Note: the PDK is modified. The flow below ran on IHP SG13G2 with a modified .lib file, in which the cells' delays, pin capacitances and power were randomly rescaled. The results are therefore not those of the original IHP SG13G2. The other PDK files (.lef, .gds, wire RC) are unchanged.

## src/rtl/codificador_binario_sync.sv

```systemverilog
// Registered priority encoder: two-flop synchroniser on the raw requests, highest-index
// encode, and an output register with hold enable and a change strobe.
module codificador_binario_sync #(
    parameter int N = 4
) (
    input  logic                 clk,
    input  logic                 reset_n,
    input  logic                 en,
    input  logic [N-1:0]         d,
    output logic [$clog2(N)-1:0] q,
    output logic                 valid,
    output logic                 multi,
    output logic                 changed
);
    localparam int W = $clog2(N);

    logic [N-1:0] s1_q, s2_q;
    logic [W-1:0] enc_d;
    logic         any_d, many_d;
    logic [W-1:0] q_q;
    logic         valid_q, multi_q, changed_q;

    // Stage 0/1: metastability filter, always running regardless of en
    always_ff @(posedge clk or negedge reset_n) begin
        if (!reset_n) begin
            s1_q <= '0;
            s2_q <= '0;
        end else begin
            s1_q <= d;
            s2_q <= s1_q;
        end
    end

    // Ascending scan so the highest set index is the last one written
    always_comb begin
        enc_d  = '0;
        any_d  = 1'b0;
        many_d = 1'b0;
        for (int i = 0; i < N; i++) begin
            if (s2_q[i]) begin
                if (any_d) many_d = 1'b1;
                any_d = 1'b1;
                enc_d = W'(i);
            end
        end
    end

    // Stage 2: output register; changed compares against the value being replaced
    always_ff @(posedge clk or negedge reset_n) begin
        if (!reset_n) begin
            q_q       <= '0;
            valid_q   <= 1'b0;
            multi_q   <= 1'b0;
            changed_q <= 1'b0;
        end else if (en) begin
            q_q       <= enc_d;
            valid_q   <= any_d;
            multi_q   <= many_d;
            changed_q <= ({any_d, enc_d} != {valid_q, q_q});
        end else begin
            changed_q <= 1'b0;
        end
    end

    assign q       = q_q;
    assign valid   = valid_q;
    assign multi   = multi_q;
    assign changed = changed_q;
endmodule

```

## config.mk

```make
export PLATFORM = ihp-sg13g2
export DESIGN_NAME = codificador_binario_sync
export DESIGN_NICKNAME = d
export VERILOG_FILES = /design/src/rtl/codificador_binario_sync.sv
export SDC_FILE = /design/constraint.sdc
export NUM_CORES = 1
export LEC_CHECK = 0
export BUFFER_PORTS_ARGS = -buffer_cell sg13g2_buf_2
export CORE_AREA = 18 18 81 84
export CTS_CLUSTER_DIAMETER = 50
export CTS_CLUSTER_SIZE = 6
export DETAILED_ROUTE_END_ITERATION = 6
export DIE_AREA = 0 0 99 102
export GPL_ROUTABILITY_DRIVEN = 0
export GPL_TIMING_DRIVEN = 0
export LIB_FILES = /design/modified/sg13g2_stdcell_typ_1p20V_25C.lib
export PLACE_DENSITY = 0.49
export RECOVER_POWER = 100
export SLEW_MARGIN = 20
export SYNTH_ARGS = -nofsm -noshare
export SYNTH_HDL_FRONTEND = slang
export SYNTH_SLANG_ARGS = --single-unit
```

## constraint.sdc

```tcl
create_clock -name clk -period 0.8 [get_ports clk]
set_input_delay 0.04 -clock clk [delete_from_list [all_inputs] [get_ports clk]]
set_output_delay 0.04 -clock clk [all_outputs]
set_load 0.02 [all_outputs]
```

## ihp-sg13g2_excerpts/config.mk

```make
# Excerpt of ihp-sg13g2/config.mk
# The design's config.mk overrides what is set with ?=.
export DONT_USE_CELLS += \
sg13g2_lgcp_1 \
sg13g2_sighold \
sg13g2_slgcp_1 \
sg13g2_dfrbp_2
export IO_PLACER_V ?= Metal2
export IO_PLACER_H ?= Metal3
export CORE_MARGIN ?= 17.5
export PLACE_DENSITY ?= 0.65
export MIN_ROUTING_LAYER    ?= Metal2
export MAX_ROUTING_LAYER    ?= Metal5
```

## ihp-sg13g2_excerpts/tech.lef

```lef
# Excerpt of ihp-sg13g2/lef/sg13g2_tech.lef
LAYER Metal2
  TYPE ROUTING ;
  DIRECTION VERTICAL ;
  PITCH 0.48 ;
  WIDTH 0.20 ;
END Metal2
LAYER Metal3
  TYPE ROUTING ;
  DIRECTION HORIZONTAL ;
  PITCH 0.42 ;
  WIDTH 0.20 ;
END Metal3
LAYER Metal4
  TYPE ROUTING ;
  DIRECTION VERTICAL ;
  PITCH 0.48 ;
  WIDTH 0.20 ;
END Metal4
LAYER Metal5
  TYPE ROUTING ;
  DIRECTION HORIZONTAL ;
  PITCH 0.42 ;
  WIDTH 0.20 ;
END Metal5
# Excerpt of ihp-sg13g2/lef/sg13g2_stdcell.lef
SITE CoreSite
  CLASS CORE ;
  SIZE 0.48 BY 3.78 ;
END CoreSite
```

## ihp-sg13g2_excerpts/setRC.tcl

```tcl
# Excerpt of ihp-sg13g2/setRC.tcl
# Resistance in kohm and capacitance in pF, per um of wire. Final timing uses extracted values instead.
set_layer_rc -layer Metal2 -resistance 2.53519E-03 -capacitance 1.69121E-04
set_layer_rc -layer Metal3 -resistance 1.54329E-03 -capacitance 1.82832E-04
set_layer_rc -layer Metal4 -resistance 6.31424E-04 -capacitance 1.66454E-04
set_layer_rc -layer Metal5 -resistance 6.84051E-04 -capacitance 8.57431E-05
set_wire_rc -signal -resistance 2.07259E-03 -capacitance 1.73072E-04
set_wire_rc -clock -resistance 2.48603E-03 -capacitance 1.44812E-04
```

## ihp-sg13g2_excerpts/modified/cells.lib

```liberty
/* modified .lib: these are not the original PDK's values */
/* Excerpt of the modified library that the flow read. It holds, for a selection of cell families,
   the type with the most instances after synthesis. It also covers part of the worst setup path
   after synthesis. Some of that path's arcs have their delay table, with only the index points near
   the path's slews and loads. Where several tables fit an arc's edges, the slowest sets its delay;
   tables that set no delay on this path are left out. Further tables are examples, with their first
   few index points only. Other cells, attributes and tables are omitted. */
/* /design/modified/sg13g2_stdcell_typ_1p20V_25C.lib (modified) */
library (sg13g2_stdcell_typ_1p20V_25C) {
  delay_model : table_lookup;
  capacitive_load_unit (1,pf);
  leakage_power_unit : "1pW";
  time_unit : "1ns";
  voltage_unit : "1V";
  input_threshold_pct_fall : 50;
  input_threshold_pct_rise : 50;
  nom_voltage : 1.2;
  output_threshold_pct_fall : 50;
  output_threshold_pct_rise : 50;
  slew_lower_threshold_pct_fall : 20;
  slew_lower_threshold_pct_rise : 20;
  slew_upper_threshold_pct_fall : 80;
  slew_upper_threshold_pct_rise : 80;
  power_lut_template (POWER_7x7ds1) {
    variable_1 : input_transition_time;
    variable_2 : total_output_net_capacitance;
  }
  lu_table_template (TIMING_DELAY_7x7ds1) {
    variable_1 : input_net_transition;
    variable_2 : total_output_net_capacitance;
  }
  power_lut_template (passive_POWER_7x1ds1) {
    variable_1 : input_transition_time;
  }
  cell (sg13g2_a21oi_1) {
    area : 9.072;
    cell_leakage_power : 238.112;
    pin (Y) {
      direction : "output";
      function : "!((A1*A2)+B1)";
      timing () {
        related_pin : "A1";
        timing_sense : negative_unate;
        timing_type : combinational;
        cell_rise (TIMING_DELAY_7x7ds1) {
          index_1 ("0.0186, 0.0966, 0.174");
          index_2 ("0.001, 0.0234");
          values ( \
            "0.03659, 0.139388", \
            "0.0566653, 0.164706", \
            "0.0676545, 0.185993" \
          );
        }
      }
      internal_power () {
        related_pin : "B1";
        rise_power (POWER_7x7ds1) {
          index_1 ("0.0186, 0.0966, 0.174");
          index_2 ("0.001, 0.0234");
          values ( \
            "0.00191816, 0.00230087", \
            "0.00186732, 0.00208801", \
            "0.00199903, 0.00202253" \
          );
        }
      }
    }
    pin (A1) {
      direction : "input";
      capacitance : 0.00343587;
    }
    pin (A2) {
      direction : "input";
      capacitance : 0.00347642;
    }
    pin (B1) {
      direction : "input";
      capacitance : 0.00328125;
    }
  }
  cell (sg13g2_and2_1) {
    area : 9.072;
    cell_leakage_power : 213.296;
    pin (X) {
      direction : "output";
      function : "(A*B)";
      timing () {
        related_pin : "B";
        timing_sense : positive_unate;
        timing_type : combinational;
        cell_fall (TIMING_DELAY_7x7ds1) {
          index_1 ("0.0186, 0.0966");
          index_2 ("0.001, 0.0234, 0.039");
          values ( \
            "0.0608304, 0.116785, 0.151488", \
            "0.0963922, 0.153467, 0.188312" \
          );
        }
      }
    }
    pin (A) {
      direction : "input";
      capacitance : 0.00294937;
    }
    pin (B) {
      direction : "input";
      capacitance : 0.0029419;
    }
  }
  cell (sg13g2_dfrbpq_1) {
    area : 48.9888;
    cell_leakage_power : 827.036;
    pin (Q) {
      direction : "output";
      function : "IQ";
      timing () {
        related_pin : "CLK";
        timing_sense : non_unate;
        timing_type : rising_edge;
        cell_fall (TIMING_DELAY_7x7ds1) {
          index_1 ("0.0186, 0.0966");
          index_2 ("0.001, 0.0234, 0.039");
          values ( \
            "0.112628, 0.152656, 0.177924", \
            "0.140083, 0.180203, 0.20557" \
          );
        }
      }
    }
    pin (CLK) {
      direction : "input";
      capacitance : 0.00240962;
      internal_power () {
        rise_power (passive_POWER_7x1ds1) {
          index_1 ("0.0186, 0.0966");
          values ( \
            "0.0143608, 0.0138587" \
          );
        }
      }
    }
    pin (D) {
      direction : "input";
      capacitance : 0.00123507;
    }
    pin (RESET_B) {
      direction : "input";
      capacitance : 0.00442539;
    }
    ff (IQ,IQN) {
      clear : "RESET_B'";
      clocked_on : "CLK";
      next_state : "D";
    }
  }
  cell (sg13g2_inv_1) {
    area : 5.4432;
    cell_leakage_power : 86.9444;
    pin (Y) {
      direction : "output";
      function : "!(A)";
      timing () {
        related_pin : "A";
        timing_sense : negative_unate;
        timing_type : combinational;
        cell_rise (TIMING_DELAY_7x7ds1) {
          index_1 ("0.0186, 0.0966, 0.174");
          index_2 ("0.001, 0.0234");
          values ( \
            "0.0129558, 0.053485", \
            "0.025095, 0.0802488", \
            "0.0311594, 0.101449" \
          );
        }
      }
    }
    pin (A) {
      direction : "input";
      capacitance : 0.00272408;
    }
  }
  cell (sg13g2_nand2b_1) {
    area : 9.072;
    cell_leakage_power : 156.914;
    pin (Y) {
      direction : "output";
      function : "!(!A_N*B)";
      timing () {
        related_pin : "A_N";
        timing_sense : positive_unate;
        timing_type : combinational;
        cell_rise (TIMING_DELAY_7x7ds1) {
          index_1 ("0.0186, 0.0966");
          index_2 ("0.001, 0.0234");
          values ( \
            "0.0489645, 0.110509", \
            "0.0803146, 0.142396" \
          );
        }
      }
    }
    pin (A_N) {
      direction : "input";
      capacitance : 0.00262335;
    }
    pin (B) {
      direction : "input";
      capacitance : 0.00353968;
    }
  }
  cell (sg13g2_nor2_1) {
    area : 7.2576;
    cell_leakage_power : 162.53;
    pin (Y) {
      direction : "output";
      function : "!(A+B)";
    }
    pin (A) {
      direction : "input";
      capacitance : 0.00340556;
    }
    pin (B) {
      direction : "input";
      capacitance : 0.00326935;
    }
  }
  cell (sg13g2_nor4_2) {
    area : 21.7728;
    pin (Y) {
      direction : "output";
      function : "!(A+B+C+D)";
      timing () {
        related_pin : "A";
        timing_sense : negative_unate;
        timing_type : combinational;
        cell_rise (TIMING_DELAY_7x7ds1) {
          index_1 ("0.0186, 0.0966");
          index_2 ("0.001, 0.0468");
          values ( \
            "0.100084, 0.347503", \
            "0.122994, 0.370908" \
          );
        }
      }
    }
    pin (A) {
      direction : "input";
      capacitance : 0.00644995;
    }
    pin (B) {
      direction : "input";
      capacitance : 0.00640322;
    }
    pin (C) {
      direction : "input";
      capacitance : 0.00635271;
    }
    pin (D) {
      direction : "input";
      capacitance : 0.00619805;
    }
  }
  cell (sg13g2_o21ai_1) {
    area : 9.072;
    cell_leakage_power : 177.296;
    pin (Y) {
      direction : "output";
      function : "!((A1+A2)*B1)";
      timing () {
        related_pin : "B1";
        timing_sense : negative_unate;
        timing_type : combinational;
        when : "(!A1 * A2)";
        cell_fall (TIMING_DELAY_7x7ds1) {
          index_1 ("0.0186, 0.0966");
          index_2 ("0.001, 0.0234");
          values ( \
            "0.0192355, 0.0790152", \
            "0.0323308, 0.10389" \
          );
        }
      }
      internal_power () {
        related_pin : "B1";
        rise_power (POWER_7x7ds1) {
          index_1 ("0.0186, 0.0966");
          index_2 ("0.001, 0.0234");
          values ( \
            "0.00181245, 0.00236207", \
            "0.00164831, 0.00210947" \
          );
        }
      }
    }
    pin (A1) {
      direction : "input";
      capacitance : 0.0028321;
    }
    pin (A2) {
      direction : "input";
      capacitance : 0.0028061;
    }
    pin (B1) {
      direction : "input";
      capacitance : 0.00269609;
    }
  }
  cell (sg13g2_or2_1) {
    area : 9.072;
    cell_leakage_power : 173.491;
    pin (X) {
      direction : "output";
      function : "(A+B)";
      timing () {
        related_pin : "A";
        timing_sense : positive_unate;
        timing_type : combinational;
        cell_rise (TIMING_DELAY_7x7ds1) {
          index_1 ("0.0186, 0.0966");
          index_2 ("0.001, 0.0234, 0.039");
          values ( \
            "0.049039, 0.106437, 0.144223", \
            "0.0813714, 0.139224, 0.177057" \
          );
        }
      }
    }
    pin (A) {
      direction : "input";
      capacitance : 0.0029625;
    }
    pin (B) {
      direction : "input";
      capacitance : 0.00275654;
    }
  }
  cell (sg13g2_xor2_1) {
    area : 14.5152;
    cell_leakage_power : 273.529;
    pin (X) {
      direction : "output";
      function : "(A^B)";
      timing () {
        related_pin : "B";
        timing_sense : positive_unate;
        timing_type : combinational;
        when : "!A";
        cell_rise (TIMING_DELAY_7x7ds1) {
          index_1 ("0.0966, 0.174, 0.3294");
          index_2 ("0.001, 0.0234, 0.039");
          values ( \
            "0.0913114, 0.203679, 0.280755", \
            "0.109622, 0.222055, 0.299122", \
            "0.136657, 0.249366, 0.326617" \
          );
        }
      }
    }
    pin (A) {
      direction : "input";
      capacitance : 0.00517074;
    }
    pin (B) {
      direction : "input";
      capacitance : 0.00462205;
    }
  }
}
```

(results with the modified .lib)
# == Use of the excerpt's cells after synthesis ==
# synth_cell_usage
cell_type,n,area_um2
dfrbpq_1,13,636.9
o21ai_1,6,54.4
a21oi_1,4,36.3
nand2b_1,3,27.2
xor2_1,2,29.0
nor2_1,2,14.5
inv_1,2,10.9
nor4_2,1,21.8
and2_1,1,9.1
or2_1,1,9.1
other types (3),3,32.7
total,38,881.8

# == Worst setup path after synthesis, arc by arc ==
# OpenSTA, ideal clock, no wires.
# synth_path_start
path_kind,flip-flop to flip-flop
launch_clock_arrival_ns,0.0000
# synth_path_arcs
cell_type,arc,edge_in_out,input_transition_ns,fanout,load_cap_pF,arc_delay_ns,out_arrival_ns
dfrbpq_1,CLK to Q,rise to fall,0.0000,7,0.0250,0.1486,0.1486
nor4_2,A to Y,fall to rise,0.0609,2,0.0082,0.1516,0.3002
xor2_1,B to X,rise to rise,0.1196,1,0.0028,0.1056,0.4058
o21ai_1,B1 to Y,rise to fall,0.0483,1,0.0029,0.0296,0.4355
and2_1,B to X,fall to fall,0.0251,1,0.0012,0.0644,0.4998
# synth_capture
arrival_time_ns,0.4998
required_time_ns,0.7151
slack_ns,0.2152

(results with the modified .lib)
==> results.py <==
metrics = {
    "route": {
        "detail_route.wl_per_cell_um": 21.8,
        "drt_first_pass_iters": 2,
        "drc_errors": 0,
        "wirelength_um": 1310,
        "drt_iter0_markers": 36,
        "dr_total_vias": 312,
        "vias_per_cell": 5.20,
        "ant_nets": 0,
    },
    "yosys": {
        "syn_nets": 45,
        "synth-main-ff-cell": "dfrbpq_1",
        "synth_area_leader_cell": "dfrbpq_1",
        "postSynthAreaPerCell_sq_um": 23.2,
        "yosysMostFrequentCell": "dfrbpq_1",
        "synth_area_leaders": "dfrbpq_1, o21ai_1, a21oi_1",
        "synth-seq-cells": 13,
        "ys_seq_area_frac": 0.722,
        "synth_area_sq_um": 882,
        "syn_inst": 38,
        "synthTopCellsByCount": "dfrbpq_1, o21ai_1, a21oi_1",
        "yosys_warnings": 1,
        "yosysTopAreaCellShare": 0.722,
        "synth_cell_types": 13,
    },
    "clock_tree": {
        "cts.sinks": 13,
        "htree_levels": 1,
        "cts_resized": 0,
        "clk_pin_slew_ns": 0.05,
        "post-cts-setup-buffers": 0,
        "root_buffer": "buf_2",
        "clock_latency_ns": 0.12,
        "cts_buffers": 3,
        "cts_tree": "built",
        "clock_path_buffers": 2,
    },
    "finish": {
        "fin_nets": 68,
        "final_cell_area_sq_um": 1090,
        "synthToLayoutAreaGrowth_pct": 23.9,
        "utilization": 0.272,
        "antenna_cells": 0,
        "drive_above_1_share": 0.167,
    },
    "floorplanning": {
        "std_cell_rows": 17,
        "nWellTaps": 0,
        "start_util": 0.220,
        "die_y_um": 102,
        "dieArea_sq_um": 10100,
        "ios": 12,
        "die_x_um": 99,
        "core_region_area_sq_um": 4010,
    },
    "placement": {
        "post-place-ws_ns": 0.164,
        "post-dp-hpwl_um": 972,
        "placed_area_sq_um": 1000,
        "port_buffers": 11,
    },
    "run_status": {
        "status": "finished, final reports clean",
    },
    "critical_path": {
        "cp_cell_sequence": "nor4_2 > xor2_1 > o21ai_1 > and2_1",
        "cp_top_family": "simple AND/OR/NAND/NOR gates",
        "crit_buf_inv": 0,
        "slowest_delay_ns": 0.18,
        "critPathLaunchType": "flop",
        "endpoint_kind": "flop",
        "slowest_stage": "dfrbpq_1",
        "crit_type": "flop to flop",
        "cp.required_ns": 0.85,
        "crit_fanout": 7,
        "cp.arrival_ns": 0.68,
    },
    "sta": {
        "drv_fanout": 0,
        "layout_min_cycle_time_ns": 0.636,
        "setup_ws_ns": 0.164,
        "tightest_slew_ns": 0.134,
        "finClkSkew_ns": 0.00370,
        "slew_headroom": 0.947,
        "finalSetupViolations": 0,
        "finalMaxSlewViolations": 0,
        "final_hold_viol_count": 0,
        "fin_tns_setup_ns": 0,
        "whs_ns": 0.0136,
        "rsz0062_at_grt": "false",
        "clock.fmax_ghz": 1.57,
        "finalCritPeriodShare": 0.795,
    },
    "power_and_ir_drop": {
        "vdd_ir_drop_max_mv": 5.75,
        "p_leak_uw": 0.344,
        "power_density_nw_per_um2": 1370,
    },
    "run": {
        "drv_cap": 0,
    },
    "global_routing": {
        "grt_max_degree": 9,
        "antenna_found_initial": 0,
        "grt.total_usage": 0.0218,
        "grt_remaining_overflow": 0,
        "grt_first_pass_wirelength_um": 2200,
        "grt_pass1_vias": 349,
    },
    "worst_hold_path": {
        "hold_path.class": "primary input to flop",
    },
}
## cells in the final DEF (no fill, tap or decap), drive strengths merged
| master | count |
|---|---|
| dlygate4sd3 | 4 |
| nand3 | 1 |
| a21oi | 4 |
| nand2b | 3 |
| o21ai | 6 |
| and2 | 1 |
| buf | 17 |
| inv | 3 |
| a21o | 1 |
| nor2 | 2 |
| xor2 | 2 |
| or2 | 1 |
| dfrbpq | 13 |
| nor4 | 2 |
## metal layers
| layer | wire, um | track usage | up-vias |
|---|---|---|---|
| Metal5 | 0 | 0 | - |
| Metal4 | 0 | 0 | 0 |
| Metal3 | 588 | 0.0390 | 0 |
| Metal2 | 717 | 0.0489 | 127 |
| Metal1 | - | - | 185 |
## worst paths after layout
| path | startpoint | endpoint | slack (ns) | cells after the start |
|---|---|---|---|---|
| worst min register to register | s1_q[2]$_DFF_PN0_ | s2_q[2]$_DFF_PN0_ | 0.14 | 0 |
| worst min-delay path | en | q[1]$_DFFE_PN0P_ | 0.01 | 2 |
| max in group asynchronous | reset_n | valid$_DFFE_PN0P_ | 0.47 | 3 |
| worst max-delay path | s2_q[3]$_DFF_PN0_ | changed$_DFF_PN0_ | 0.16 | 4 |
| min in group asynchronous | reset_n | multi$_DFFE_PN0P_ | 0.15 | 2 |
| worst max register to register | s2_q[3]$_DFF_PN0_ | changed$_DFF_PN0_ | 0.16 | 4 |
## logic make-up (layout without fill, tap and decap cells)
logic type,count (synthesis),after routing,share of synthesized area
buffers and inverters,2,24,0.0123
AND/OR/NAND/NOR,10,10,0.115
flip-flops,13,13,0.722
AO/OA/AOI/OAI,11,11,0.117
XOR/XNOR,2,2,0.0329
## worst register-to-register path: stages (launching register included)
cell      delay (ns)
dfrbpq_1        0.18
nor4_2          0.17
xor2_1          0.12
o21ai_1         0.03
and2_1          0.07
## final cells by class
class                   instances  area [sq um]
flip-flops and latches         13           637
fillers                       273          2920
multi-input cells              23           234
clock buffers                   3          27.2
repair buffers                 18           178
clock inverters                 1          5.44
inverters                       2          10.9
## registers in the layout, summed over array words and instances (netlist names)
| signal | flops |
|---|---|
| s1_q | 4 |
| s2_q | 4 |
| q | 2 |
| changed | 1 |
| multi | 1 |
| valid | 1 |
## repair_timing
| action | in CTS | in global routing |
|---|---|---|
| endpoints found under the hold margin | 4 | 0 |
| endpoints found under the setup margin | 0 | 0 |
| hold buffers | 4 | 0 |
## through the flow
| stage | instances | power [uW] |
|---|---|---|
| final | 60 | 1500 |
| after detailed placement | 52 | 1290 |
| after CTS | 60 | 1510 |
| after global placement | 49 | 1280 |
| after global routing | 60 | 1550 |
| after floorplan | 38 | 1230 |
## power breakdown
part	switching [uW]	internal (uW)	total [uW]
registers	21.9	1160	1180
clock network	125	92.6	218
logic	43.6	50.5	94.1
total	191	1300	1500
Power figures use the tool's default switching activity.
